## src/rtl/fpf_codec_serial.sv

```systemverilog
// Bit-serial Fibonacci forbidden-pattern-free codec.
// One code bit per cycle, MSB first; encode and decode modes.
module fpf_codec_serial #(
  parameter int N = 33
) (
  input  logic         clock,
  input  logic         rst_n,
  input  logic         in_valid,
  output logic         in_ready,
  input  logic         in_mode,
  input  logic [N-1:0] in_data,
  output logic         out_valid,
  input  logic         out_ready,
  output logic [N-1:0] out_data,
  output logic         out_err,
  output logic         out_mode
);

  function automatic logic [63:0] fib(input int n);
    logic [63:0] a, b, t;
    a = 64'd1;
    b = 64'd1;
    for (int i = 2; i < n; i++) begin
      t = a + b;
      a = b;
      b = t;
    end
    return b;
  endfunction

  localparam logic [63:0] FTOP = fib(N + 2);
  localparam logic [63:0] FMAX = FTOP - 64'd1;
  localparam int DW = $clog2(FTOP);
  localparam int KW = $clog2(N);

  typedef enum logic [1:0] {
    S_IDLE,
    S_RUN,
    S_DONE
  } state_t;

  state_t        state_q, state_d;
  logic [DW-1:0] fa_q, fa_d;
  logic [DW-1:0] fb_q, fb_d;
  logic [DW-1:0] r_q, r_d;
  logic [DW-1:0] acc_q, acc_d;
  logic [KW-1:0] k_q, k_d;
  logic [N-1:0]  sr_q, sr_d;
  logic [N-1:0]  out_data_q, out_data_d;
  logic          prev_q, prev_d;
  logic          prev2_q, prev2_d;
  logic          err_q, err_d;
  logic          mode_q, mode_d;
  logic          out_valid_q, out_valid_d;
  logic          out_err_q, out_err_d;
  logic          out_mode_q, out_mode_d;
  logic          c;
  logic [63:0]   in_ext;

  always_comb begin
    state_d     = state_q;
    fa_d        = fa_q;
    fb_d        = fb_q;
    r_d         = r_q;
    acc_d       = acc_q;
    k_d         = k_q;
    sr_d        = sr_q;
    prev_d      = prev_q;
    prev2_d     = prev2_q;
    err_d       = err_q;
    mode_d      = mode_q;
    out_valid_d = out_valid_q;
    out_data_d  = out_data_q;
    out_err_d   = out_err_q;
    out_mode_d  = out_mode_q;
    c           = 1'b0;
    in_ext      = 64'(in_data);
    unique case (state_q)
      S_IDLE: begin
        if (in_valid) begin
          state_d = S_RUN;
          fa_d    = DW'(fib(N));
          fb_d    = DW'(fib(N + 1));
          k_d     = KW'(N - 1);
          r_d     = in_data[DW-1:0];
          acc_d   = '0;
          prev_d  = 1'b0;
          prev2_d = 1'b0;
          mode_d  = in_mode;
          sr_d    = in_mode ? in_data : '0;
          err_d   = !in_mode && (in_ext > FMAX);
        end
      end
      S_RUN: begin
        if (mode_q) begin
          c    = sr_q[N-1];
          sr_d = sr_q << 1;
          if (c) acc_d = acc_q + fa_q;
          // prev2/prev/c hold bits k+2, k+1, k
          if (int'(k_q) <= N - 3 &&
              ((prev2_q ^ prev_q) & (prev_q ^ c)))
            err_d = 1'b1;
        end else begin
          if (r_q < fa_q) c = 1'b0;
          else if (r_q >= fb_q) c = 1'b1;
          else c = prev_q;
          if (c) r_d = r_q - fa_q;
          sr_d = {sr_q[N-2:0], c};
        end
        prev2_d = prev_q;
        prev_d  = c;
        fb_d    = fa_q;
        fa_d    = fb_q - fa_q;
        k_d     = k_q - 1'b1;
        if (k_q == '0) begin
          state_d     = S_DONE;
          out_valid_d = 1'b1;
          out_mode_d  = mode_q;
          out_err_d   = err_d;
          if (mode_q) out_data_d = N'(acc_d);
          else out_data_d = err_q ? '0 : sr_d;
        end
      end
      S_DONE: begin
        if (out_ready) begin
          state_d     = S_IDLE;
          out_valid_d = 1'b0;
        end
      end
      default: state_d = S_IDLE;
    endcase
  end

  always_ff @(posedge clock or negedge rst_n) begin
    if (!rst_n) begin
      state_q     <= S_IDLE;
      fa_q        <= '0;
      fb_q        <= '0;
      r_q         <= '0;
      acc_q       <= '0;
      k_q         <= '0;
      sr_q        <= '0;
      prev_q      <= 1'b0;
      prev2_q     <= 1'b0;
      err_q       <= 1'b0;
      mode_q      <= 1'b0;
      out_valid_q <= 1'b0;
      out_data_q  <= '0;
      out_err_q   <= 1'b0;
      out_mode_q  <= 1'b0;
    end else begin
      state_q     <= state_d;
      fa_q        <= fa_d;
      fb_q        <= fb_d;
      r_q         <= r_d;
      acc_q       <= acc_d;
      k_q         <= k_d;
      sr_q        <= sr_d;
      prev_q      <= prev_d;
      prev2_q     <= prev2_d;
      err_q       <= err_d;
      mode_q      <= mode_d;
      out_valid_q <= out_valid_d;
      out_data_q  <= out_data_d;
      out_err_q   <= out_err_d;
      out_mode_q  <= out_mode_d;
    end
  end

  assign in_ready  = (state_q == S_IDLE);
  assign out_valid = out_valid_q;
  assign out_data  = out_data_q;
  assign out_err   = out_err_q;
  assign out_mode  = out_mode_q;

endmodule
```

## config.mk

```make
export PLATFORM = ihp-sg13g2
export DESIGN_NAME = fpf_codec_serial
export DESIGN_NICKNAME = d
export VERILOG_FILES = /design/src/rtl/fpf_codec_serial.sv
export SDC_FILE = /design/constraint.sdc
export NUM_CORES = 1
export LEC_CHECK = 0
export BUFFER_PORTS_ARGS = -buffer_cell sg13g2_buf_1
export CORE_ASPECT_RATIO = 0.7
export CORE_UTILIZATION = 40
export DETAILED_ROUTE_END_ITERATION = 16
export GPL_ROUTABILITY_DRIVEN = 0
export PLACE_DENSITY = 0.61
export SETUP_SLACK_MARGIN = 0.15
export SLEW_MARGIN = 20
export SYNTH_ARGS = -nofsm -noshare
export SYNTH_HDL_FRONTEND = slang
export SYNTH_SLANG_ARGS = --single-unit
```

## constraint.sdc

```tcl
create_clock -name clock -period 2.4 [get_ports clock]
set_clock_uncertainty 0.1 [all_clocks]
set_input_delay 0.12 -clock clock [delete_from_list [all_inputs] [get_ports clock]]
set_output_delay 0.12 -clock clock [all_outputs]
set_load 0.02 [all_outputs]
```

After elaboration in Yosys (flattened, before gate mapping)
Index checks and enable logic that the tools add are counted.
{ "word_totals": {"ram_bits": 0, "out_inout_bits": 37, "latch_bits": 0, "wordCells": 85, "register_bits": 177, "mem_count": 0, "rom_bits": 0} }
{ "op_classes": {"div_mod_pow": 0, "addsub": 4, "shifts": 0, "multipliers": 0, "reduce_logical": 13, "eq_ne": 7, "bitwise_logic": 3, "order_cmp": 4, "mux": 39} }
{ "ops": {"columns": ["operator", "n"], "rows": [
  ["$mux 24", 8],
  ["$pmux 24 s2", 4],
  ["$mux 33", 4],
  ["$pmux 33 s2", 1],
  ["$sub 24x24->24", 2],
  ["$gt 33x24->1 const B", 1],
  ["$add 24x24->24", 1],
  ["$ge 24x24->1", 1],
  ["$lt 24x24->1", 1],
  ["$mux 1", 12],
  ["$pmux 6 s2", 1],
  ["$ne 2x2->1 const B", 5],
  ["$pmux 1 s2", 4],
  ["$le 6x5->1 const B", 1],
  ["$logic_not 6->1", 1],
  ["$mux 2", 3],
  ["$mux 6", 1],
  ["$pmux 2 s3", 1],
  ["$reduce_and 2->1", 3],
  ["$reduce_and 3->1", 2],
  ["$sub 6x1->6 const B", 1],
  ["$reduce_and 4->1", 1],
  ["$reduce_bool 2->1", 2],
  ["$eq 2x1->1 const B", 1],
  ["other kinds (6)", 8]
]} }

Logic depth before layout (Yosys ltp)
Gate-level depths: netlist (run 1).
{ "depth": {"depth_word": 8, "ltp_mapped": 17} }

Least setup slack after synthesis (run 1)
OpenSTA, ideal clock, no wires.
{ "synth_timing": {"path_type": "reg-to-reg", "startpoint": "register fa_q[0]", "endpoint": "register r_q[20]", "stages_incl_launch_ff": 18, "arrival_time_ps": 2020, "path_buffers": 4, "period_less_slack_ps": 2247, "required_ps": 2173, "setup_slack_ps": 153, "cell_sequence": "dfrbpq_1 -> buf_16 -> nand2b_2 -> a221oi_1 -> or3_1 -> a221oi_1 -> a22oi_1 -> a221oi_1 -> buf_2 -> a21o_2 -> nand3_1 -> a221oi_1 -> nand3b_1 -> nand3_1 -> buf_4 -> nand2_2 -> buf_8 -> a22oi_1"} }
{ "synth_between": {"elab_chain_len": 6} }
{ "synth_rtl": {"columns": ["item", "line_no", "source"], "rows": [
  ["from (decl)", "43", "logic [DW-1:0] fa_q, fa_d;"],
  ["from (signal assigned)", "137", "fa_q <= '0;"],
  ["from (signal assigned)", "153", "fa_q <= fa_d;"],
  ["$lt 24x24->1", "104", "if (r_q < fa_q) c = 1'b0;"],
  ["$mux 1", "104", null],
  ["$mux 1", "95", "if (mode_q) begin"],
  ["$mux 1", "78", "unique case (state_q)"],
  ["$ne 2x2->1 (no source line)", null, null],
  ["$reduce_and 4->1 (no source line)", null, null],
  ["to (signal assigned)", "155", "r_q <= r_d;"],
  ["to (decl)", "45", "logic [DW-1:0] r_q, r_d;"]
]} }
Parallel ways exist; a longest one is shown, timed or not. The select of a mux whose other input is x is not followed.
A chain may end at the register's enable or synchronous reset.

Worst setup path after layout (run 1)
{ "layout_timing": {"startpoint": "register fa_q[0]", "endpoint": "register fa_q[3]"} }
{ "layout_between": {"elab_chain_len": 2} }
{ "layout_rtl": {"columns": ["item", "line_no", "source"], "rows": [
  ["$sub 24x24->24", "113", "fa_d = fb_q - fa_q;"],
  ["$pmux 24 s2", "78", null]
]} }
No other way between the ends.

==> results of run 1 <==
[worst min path at each step]
stage | start | to | slack, ns
finish | in_data[0] | r_q[0] | 0.06
global route | in_mode | err_q | 0.05
CTS | in_data[0] | r_q[0] | 0.01
detailed placement | out_data[0] | out_data[0] | 0.17
global placement | out_data[5] | out_data[5] | 0.17
floorplan | in_data[10] | sr_q[10] | 0.11
[cells in the final DEF (no fill, tap or decap), types with 30 or more instances in the layout]
master,netlist,final
buf_1,118,327
nand2_1,209,204
o21ai_1,170,170
dfrbpq_1,177,169
inv_1,125,139
nor2_1,124,116
a22oi_1,114,114
a21oi_1,115,102
xnor2_1,78,78
nand3_1,63,63
buf_2,11,50
buf_16,1,49
a21o_1,48,47
nor3_1,44,42
a221oi_1,35,35
dlygate4sd3_1,0,33
nand2b_1,30,30
[Yosys cell counts, types with 2 or more instances]
| cell type | number | share of area (%) |
|---|---|---|
| a21o_1 | 48 | 2.8 |
| a21oi_1 | 115 | 4.8 |
| a221oi_1 | 35 | 2.3 |
| a22oi_1 | 114 | 5.7 |
| and2_1 | 24 | 1.0 |
| and3_1 | 6 | 0.35 |
| and4_1 | 2 | 0.13 |
| buf_1 | 118 | 4.0 |
| buf_2 | 11 | 0.46 |
| buf_4 | 2 | 0.13 |
| buf_8 | 2 | 0.22 |
| dfrbpq_1 | 177 | 40 |
| inv_1 | 125 | 3.1 |
| inv_2 | 3 | 0.10 |
| mux2_1 | 2 | 0.17 |
| nand2_1 | 209 | 7.0 |
| nand2_2 | 2 | 0.10 |
| nand2b_1 | 30 | 1.3 |
| nand3_1 | 63 | 2.6 |
| nand3b_1 | 7 | 0.41 |
| nand4_1 | 18 | 0.91 |
| nor2_1 | 124 | 4.2 |
| nor2b_1 | 24 | 1.0 |
| nor3_1 | 44 | 1.8 |
| nor4_1 | 9 | 0.45 |
| o21ai_1 | 170 | 7.1 |
| or2_1 | 13 | 0.55 |
| or3_1 | 6 | 0.35 |
| or4_1 | 2 | 0.13 |
| xnor2_1 | 78 | 5.2 |
| xor2_1 | 11 | 0.74 |
[routing by layer]
metal	vias up	global-route usage, %
Metal1	6334	-
Metal2	5844	22.5
Metal3	380	17.5
Metal4	8	0.333
Metal5	-	0
[final cells by class]
type | instances | share of cell area [%]
clock buffers | 49 | 8.34
multi-input cells | 1161 | 42.6
clock inverters | 15 | 0.306
flip-flops and latches | 177 | 32.6
inverters | 128 | 2.64
repair buffers | 421 | 13.5
[per-stage QoR]
stage               instances  TNS (ns)  area, um^2  util (%)  power (mW)
floorplan                1600         0       21600         -        13.2
global placement         1787         0       23000      43.0        15.7
detailed placement       1787    -0.472       23000      43.0        15.9
CTS                      1924    -0.133       26300      49.2        20.6
global route             1951     -6.68       26600      49.8        22.4
finish                   1951     -1.34       26600      49.8        21.0
[where the power goes]
group,switching (mW),total [mW],internal [mW]
registers,0.887,6.84,5.95
clock network,1.21,4.19,2.98
logic,5.81,10.0,4.21
total,7.90,21.0,13.1
[cell families (layout without fill, tap and decap cells)]
group           count (synthesis)  after routing  synth area share, %
compound gates                483            483                 22.9
xor+xnor                       89             89                 5.97
buf+inv                       262            613                 8.23
flops                         177            177                 40.1
mux                             2              2                0.168
simple gates                  587            587                 22.6
[tightest hold or removal path, delay by kind of cell]
kind / cells / cell delay [ns]
AO/OA/AOI/OAI: 2 / 0.20
buffers and inverters: 1 / 0.10
[registers in the layout, indices dropped and copies added, names as in the netlist, 2 cells and up]
register and flops:
out_data 33, fa_q 24, sr_q 33, r_q 24, k_q 6, state_q 2, acc_q 24, fb_q 24
[what timing repair did]
item,in CTS,in global routing
hold endpoints to repair,36,0
pin swaps,34,55
hold buffers,33,0
setup buffers,40,27
gates resized for setup,38,44
setup endpoints to repair,44,59
==> qor.yml, run 1 <==
clock_network:
  clock_latency_ns: 0.29
  cts_num_sinks: 177
  path_clk_slew_ns: 0.02
  cts_buffers: 49
  cts_tree: "done"
  cts_root_buf: "buf_16"
  htreeDepth: 5
  cts_max_path_buffers: 3
drt:
  wire_per_inst_um: 28.3
  drt-total-wl_um: 55200
  drtIter0Drc: 727
  routed-wl-metal4_um: 2340
  vias: 12600
  top_layer: "Metal5"
  ant_nets: 0
  vias_per_cell: 6.44
  drt_first_pass_iters: 5
  wl_metal2_um: 26300
  drcViolationCount: 0
  metal3_length_um: 26600
min_path:
  hold_class: "input port to register"
  hold_depth: 3
layout:
  antenna_cells: 0
  multi_input_area_um2: 11400
  drive_above_1_share_pct: 8.56
  syn2layout_area_growth_pct: 23.2
  seqCellArea_um2: 8690
  fin_nets: 1976
  fillerInstances: 3150
grt:
  grt_max_degree: 17
  grt_pass1_vias: 12600
  grt_use_total_pct: 9.95
  antenna_found_initial: 0
  grt_pass1_wl_um: 84200
  gr-total-overflow: 0
placement:
  port_buffers: 74
  place_ws_ns: -0.0381
  dp_hpwl_um: 41900
setup_path:
  crit_buf_inv: 18
  r2r_slack_ns: -0.15
  cp.depth: 27
  crit_required_ns: 2.46
  setup.worst_path.end: "fa_q[3]"
  worstPathArrival_ns: 2.60
  crit_start: "fa_q[0]"
  critical_path_class: "register to register"
  crit_path_max_incr_delay_ns: 0.18
  crit_family: "buffers and inverters"
  reg2reg_to: "fa_q[3]"
  critPathLaunchType: "register"
  critPathMaxFanout: 3
  r2r_cells: 27
  worstReg2RegStart: "fa_q[0]"
  cpMaxStageDelayCell: "dfrbpq_2"
  worstSetupEndpointType: "register"
  critical_path.most_common_cell: "buf_2"
timing:
  drv_slew: 0
  slew_headroom_pct: 77.1
  fin_hold_ws_ns: 0.0630
  fin_crit_sh_pct: 106
  min_period_ns: 2.55
  setup_viol: 25
  finalHoldViolCount: 0
  drv_fanout: 1
  max_freq_mhz: 393
  worst_pin_slew_ns: 0.575
  final.setup.worst_slack_ns: -0.146
  grt_setup_unrepaired: "true"
yosys:
  syn_inst: 1600
  synth_flop_cell: "dfrbpq_1"
  syn-num-nets: 1638
  syn_avg_cell_area_um2: 13.5
  netlist-cell-type-count: 37
  ys_warn_count: 1
  seq_area_frac_synth_pct: 40.1
  ys_ff_latch: 177
  syn_area_um2: 21600
floorplanning:
  die-area_um2: 71800
  rows: 51
  ios: 75
  start_util_pct: 40.4
  taps: 0
  die_h_um: 230
  coreArea_um2: 53500
  fp.dieW_um: 313
status:
  violations: "fanout limit, setup timing"
  status: "finished with violations"
pwr:
  ir_drop_mv: 14.4
  cellPowerDensity_nw_per_um2: 790
  p_leak_nw: 1840
run:
  drv_cap: 0
No activity file was read; power rests on OpenSTA's default activity.
==> run 2: changes to the inputs <==
--- a/config.mk
+++ b/config.mk
@@ -6,11 +6,11 @@
 export NUM_CORES = 1
 export LEC_CHECK = 0
 export BUFFER_PORTS_ARGS = -buffer_cell sg13g2_buf_1
-export CORE_ASPECT_RATIO = 0.7
+export CORE_ASPECT_RATIO = 0.8
 export CORE_UTILIZATION = 40
 export DETAILED_ROUTE_END_ITERATION = 16
 export GPL_ROUTABILITY_DRIVEN = 0
-export PLACE_DENSITY = 0.61
+export PLACE_DENSITY = 0.66
 export SETUP_SLACK_MARGIN = 0.15
 export SLEW_MARGIN = 20
 export SYNTH_ARGS = -nofsm -noshare
==> qor.yml, run 2 (synthesis gave the netlist of run 1 again) <==
drt:
  wire_per_inst_um: 28.0  # was 28.3 um
  drtIter0Drc: 907  # was 727
  drt-total-wl_um: 54300  # was 55200 um
  drcViolationCount: 0  # unchanged
  drt_first_pass_iters: 4  # was 5
  vias_per_cell: 6.50  # was 6.44
  ant_nets: 0  # unchanged
  top_layer: "Metal5"  # unchanged
  metal3_length_um: 25700  # was 26600 um
  routed-wl-metal4_um: 2690  # was 2340 um
  vias: 12600  # about the same
  wl_metal2_um: 25800  # was 26300 um
setup_path:
  crit_required_ns: 2.55  # was 2.46 ns
  worstReg2RegStart: "r_q[2]"  # was fa_q[0]
  setup.worst_path.end: "r_q[10]"  # was fa_q[3]
  r2r_slack_ns: -0.10  # was -0.15 ns
  reg2reg_to: "r_q[10]"  # was fa_q[3]
  crit_start: "r_q[2]"  # was fa_q[0]
  critical_path_class: "register to register"  # unchanged
  critPathMaxFanout: 5  # was 3
  worstSetupEndpointType: "register"  # unchanged
  r2r_cells: 16  # was 27
  worstPathArrival_ns: 2.65  # was 2.60 ns
  critPathLaunchType: "register"  # unchanged
floorplanning:
  fp.dieW_um: 295  # was 313 um
  start_util_pct: 40.8  # was 40.4%
  taps: 0  # unchanged
  rows: 54  # was 51
  coreArea_um2: 53000  # was 53500 um^2
  die-area_um2: 71700  # was 71800 um^2
  ios: 75  # unchanged
  die_h_um: 243  # was 230 um
timing:
  max_freq_mhz: 400  # was 393 MHz
  final.setup.worst_slack_ns: -0.101  # was -0.146 ns
  fin_crit_sh_pct: 104  # was 106%
  drv_fanout: 1  # unchanged
  setup_viol: 30  # was 25
  grt_setup_unrepaired: "true"  # unchanged
  slew_headroom_pct: 75.9  # was 77.1%
  drv_slew: 0  # unchanged
  worst_pin_slew_ns: 0.605  # was 0.575 ns
  min_period_ns: 2.50  # was 2.55 ns
  finalHoldViolCount: 0  # unchanged
status:
  violations: "fanout limit, setup timing"  # unchanged
  status: "finished with violations"  # unchanged
grt:
  grt_use_total_pct: 9.79  # was 9.95%
  grt_pass1_wl_um: 83100  # was 84200 um
  antenna_found_initial: 0  # unchanged
  gr-total-overflow: 0  # unchanged
  grt_max_degree: 17  # unchanged
  grt_pass1_vias: 12400  # was 12600
clock_network:
  clock_latency_ns: 0.38  # was 0.29 ns
  path_clk_slew_ns: 0.03  # was 0.02 ns
  cts_buffers: 49  # unchanged
  cts_max_path_buffers: 3  # unchanged
  cts_num_sinks: 177  # unchanged
  cts_root_buf: "buf_8"  # was buf_16
  cts_tree: "done"  # unchanged
  htreeDepth: 5  # unchanged
placement:
  place_ws_ns: -0.0673  # was -0.0381 ns
  dp_hpwl_um: 41400  # was 41900 um
  port_buffers: 74  # unchanged
layout:
  syn2layout_area_growth_pct: 20.5  # was 23.2%
  fillerInstances: 3113  # was 3150
  fin_nets: 1968  # was 1976
  final_common_cell: "buf_1"  # unchanged
  drive_above_1_share_pct: 9.06  # was 8.56%
  mostFrequentLayoutCells: "buf_1 (318), nand2_1 (205), o21ai_1 (170)"  # was buf_1 (327), nand2_1 (204), o21ai_1 (170)
  antenna_cells: 0  # unchanged
min_path:
  hold_class: "input port to register"  # unchanged
run:
  drv_cap: 0  # unchanged
[run 2: through the flow]
step	instances	area, um^2	setup TNS, ns	utilization, %	hold slack (ns)
final	1943	26100	-2.23	49.2	0.0504
after global routing	1943	26100	-9.05	49.2	0.0434
after CTS	1919	25700	-0.0997	48.5	0.0152
after detailed placement	1774	23000	-1.29	43.4	0.176
after global placement	1773	23000	0	43.4	0.173
after floorplan	1600	21600	0	-	0.114
[run 2: worst min-delay path by stage]
stage / from / endpoint / slack [ns] / depth (start not counted)
final: in_valid / r_q[12] / 0.05 / 4
after global routing: in_valid / r_q[12] / 0.04 / 4
after CTS: in_valid / r_q[12] / 0.02 / 4
after detailed placement: out_data[11] / out_data[11] / 0.18 / 2
after global placement: out_data[9] / out_data[9] / 0.17 / 2
after floorplan: in_data[10] / sr_q[10] / 0.11 / 2
[run 2: final cells by class]
class | count | area (um^2) | area share [%]
clock buffers | 49 | 1500 | 5.77
clock inverters | 15 | 81.6 | 0.313
inverters | 128 | 706 | 2.71
multi-input cells | 1161 | 11400 | 43.7
flip-flops and latches | 177 | 8700 | 33.4
repair buffers | 413 | 3690 | 14.2
[run 2: critical path, stage by stage (launching register included)]
cell      delay, ns
dfrbpq_1       0.24
a221oi_1       0.13
or3_1          0.17
a221oi_1       0.22
a22oi_1        0.15
a221oi_1       0.15
buf_2          0.13
a21o_2         0.12
nand3_1        0.12
buf_1          0.11
a21o_1         0.11
nand3b_1       0.08
nand3_1        0.12
buf_4          0.13
buf_2          0.09
a21o_1         0.12
a22oi_1        0.08
[run 2: what timing repair did]
item                                    in CTS  in global routing
hold endpoints to repair                    60                  0
resized for setup                           37                 46
pin swaps                                   53                 65
setup buffers                               46                 24
hold buffers                                35                  0
endpoints found under the setup margin      45                 62
[run 2: metal layers]
metal / vias up / track usage, %
Metal1: 6306 / -
Metal2: 5914 / 22.2
Metal4: 9 / 0.370
Metal3: 391 / 17.0
Metal5: - / 0
Power of run 2 is left out: the tool's default activity adds up to more than one toggle a clock period on the data nets, which glitch-free logic cannot reach.
==> run 3: changes to the inputs <==
--- a/config.mk
+++ b/config.mk
@@ -11,6 +11,7 @@
 export DETAILED_ROUTE_END_ITERATION = 16
 export GPL_ROUTABILITY_DRIVEN = 0
 export PLACE_DENSITY = 0.66
+export REMOVE_ABC_BUFFERS = 1
 export SETUP_SLACK_MARGIN = 0.15
 export SLEW_MARGIN = 20
 export SYNTH_ARGS = -nofsm -noshare
==> qor.yml, run 3 (synthesis gave the netlist of run 1 again) <==
timing:
  finalHoldViolCount: 0  # unchanged
  grt_setup_unrepaired: "true"  # unchanged
  drv_fanout: 1  # unchanged
  final.setup.worst_slack_ns: -0.129  # was -0.101 ns
  fin_crit_sh_pct: 105  # was 104%
  drv_slew: 0  # unchanged
  slew_headroom_pct: 79.9  # was 75.9%
  setup_viol: 25  # was 30
  max_freq_mhz: 395  # was 400 MHz
  min_period_ns: 2.53  # was 2.50 ns
  worst_pin_slew_ns: 0.504  # was 0.605 ns
layout:
  mostFrequentLayoutCells: "buf_1 (301), nand2_1 (205), dfrbpq_1 (171)"  # was buf_1 (318), nand2_1 (205), o21ai_1 (170)
  antenna_cells: 0  # unchanged
  fin_nets: 1938  # was 1968
  drive_above_1_share_pct: 7.89  # was 9.06%
  syn2layout_area_growth_pct: 19.0  # was 20.5%
  fillerInstances: 3153  # was 3113
  finalCoreUtilization_pct: 48.5  # was 49.2%
  final_area_um2: 25700  # was 26100 um^2
  final_common_cell: "buf_1"  # unchanged
setup_path:
  crit_family: "compound AO/OA/AOI/OAI gates"  # unchanged
  worstSetupEndpointType: "register"  # unchanged
  crit_required_ns: 2.55  # about the same
  critPathMaxFanout: 8  # was 5
  critPathLaunchType: "register"  # unchanged
  worstPathArrival_ns: 2.67  # was 2.65 ns
  crit_path_max_incr_delay_ns: 0.26  # was 0.24 ns
  cpMaxStageDelayCell: "a221oi_1"  # was dfrbpq_1
  critical_path_class: "register to register"  # unchanged
  critical_path.most_common_cell: "a221oi_1"  # unchanged
  crit_buf_inv: 3  # was 4
  cp_cell_sequence: "nand2b_1, a221oi_1, or3_1, a221oi_1, buf_2, o21ai_1, a221oi_1, a21o_2, nand3_1, a221oi_1, nand3b_1, nand3_1, buf_2, buf_8, a21o_1, a22oi_1"  # was a221oi_1, or3_1, a221oi_1, a22oi_1, a221oi_1, buf_2, a21o_2, nand3_1, buf_1, a21o_1, nand3b_1, nand3_1, buf_4, buf_2, a21o_1, a22oi_1
placement:
  dp_hpwl_um: 42400  # was 41400 um
  place_area_um2: 22900  # was 23000 um^2
  port_buffers: 74  # unchanged
clock_network:
  cts_max_path_buffers: 3  # unchanged
  cts_root_buf: "buf_8"  # unchanged
  cts_num_sinks: 177  # unchanged
  cts_buffers: 49  # unchanged
  clock_latency_ns: 0.38  # about the same
  cts_tree: "done"  # unchanged
  htreeDepth: 5  # unchanged
  path_clk_slew_ns: 0.03  # about the same
grt:
  grt_use_total_pct: 10.0  # was 9.79%
  gr-total-overflow: 0  # unchanged
  grt_pass1_wl_um: 84600  # was 83100 um
  grt_pass1_vias: 12400  # about the same
  grt_max_degree: 17  # unchanged
  antenna_found_initial: 0  # unchanged
drt:
  drt-total-wl_um: 55600  # was 54300 um
  vias_per_cell: 6.58  # was 6.50
  drt_first_pass_iters: 5  # was 4
  wire_per_inst_um: 29.1  # was 28.0 um
  metal3_length_um: 27500  # was 25700 um
  top_layer: "Metal5"  # unchanged
  drtIter0Drc: 845  # was 907
  vias: 12600  # about the same
  ant_nets: 0  # unchanged
  drcViolationCount: 0  # unchanged
  wl_metal2_um: 25700  # was 25800 um
  routed-wl-metal4_um: 2420  # was 2690 um
floorplanning:
  coreArea_um2: 53000  # unchanged
  rows: 54  # unchanged
  fp.dieW_um: 295  # unchanged
  die_h_um: 243  # unchanged
  ios: 75  # unchanged
  die-area_um2: 71700  # unchanged
  start_util_pct: 40.8  # unchanged
  taps: 0  # unchanged
run:
  drv_cap: 0  # unchanged
status:
  status: "finished with violations"  # unchanged
  violations: "fanout limit, setup timing"  # unchanged
min_path:
  hold_class: "input port to asynchronous set/reset pin"  # was input port to register
## run 3: worst paths after layout
kind,end,slack [ns],startpoint,cells after the start
worst min register to register,out_data[9],0.18,out_data[9],2
min in group clock,out_data[9],0.18,out_data[9],2
worst max-delay path,r_q[10],-0.13,r_q[1],16
worst max register to register,r_q[10],-0.13,r_q[1],16
max in group asynchronous,out_data[13],1.49,rst_n,4
worst min-delay path,r_q[22],0.01,rst_n,1
## run 3: area by class of cell
cell class	instances	area, um^2	share of cell area [%]
Clock inverter	15	81.6	0.317
Multi-Input combinational cell	1161	11400	44.1
Inverter	128	704	2.74
Timing Repair Buffer	383	3400	13.2
Sequential cell	177	8680	33.7
Clock buffer	49	1500	5.85
## run 3: worst register-to-register path: stages, from the launching register on
cell	delay (ns)
dfrbpq_1	0.19
nand2b_1	0.08
a221oi_1	0.08
or3_1	0.16
a221oi_1	0.15
buf_2	0.14
o21ai_1	0.09
a221oi_1	0.26
a21o_2	0.19
nand3_1	0.09
a221oi_1	0.16
nand3b_1	0.14
nand3_1	0.15
buf_2	0.14
buf_8	0.09
a21o_1	0.12
a22oi_1	0.07
## run 3: repair_timing
action	CTS	global route
setup buffers	17	25
pin swaps	32	50
hold buffers	36	0
endpoints found under the hold margin	55	0
resized for setup	21	47
endpoints found under the setup margin	42	57
## run 3: stage by stage
stage	cells	hold slack (ns)	setup slack (ns)	TNS, ns
detailed placement	1771	0.175	-0.0867	-1.50
floorplan	1466	0.114	-3.18	-237.40
finish	1913	0.0116	-0.129	-2.19
global placement	1771	0.169	-0.0163	-0.256
global route	1913	0.0190	-0.327	-8.23
CTS	1888	0.0284	-0.0972	-1.51
## run 3: metal layers
metal,up-vias,GRT usage (%)
Metal1,6244,-
Metal2,5902,22.0
Metal3,438,18.2
Metal4,10,0.215
Metal5,-,0
Power of run 3 is left out for the same reason.
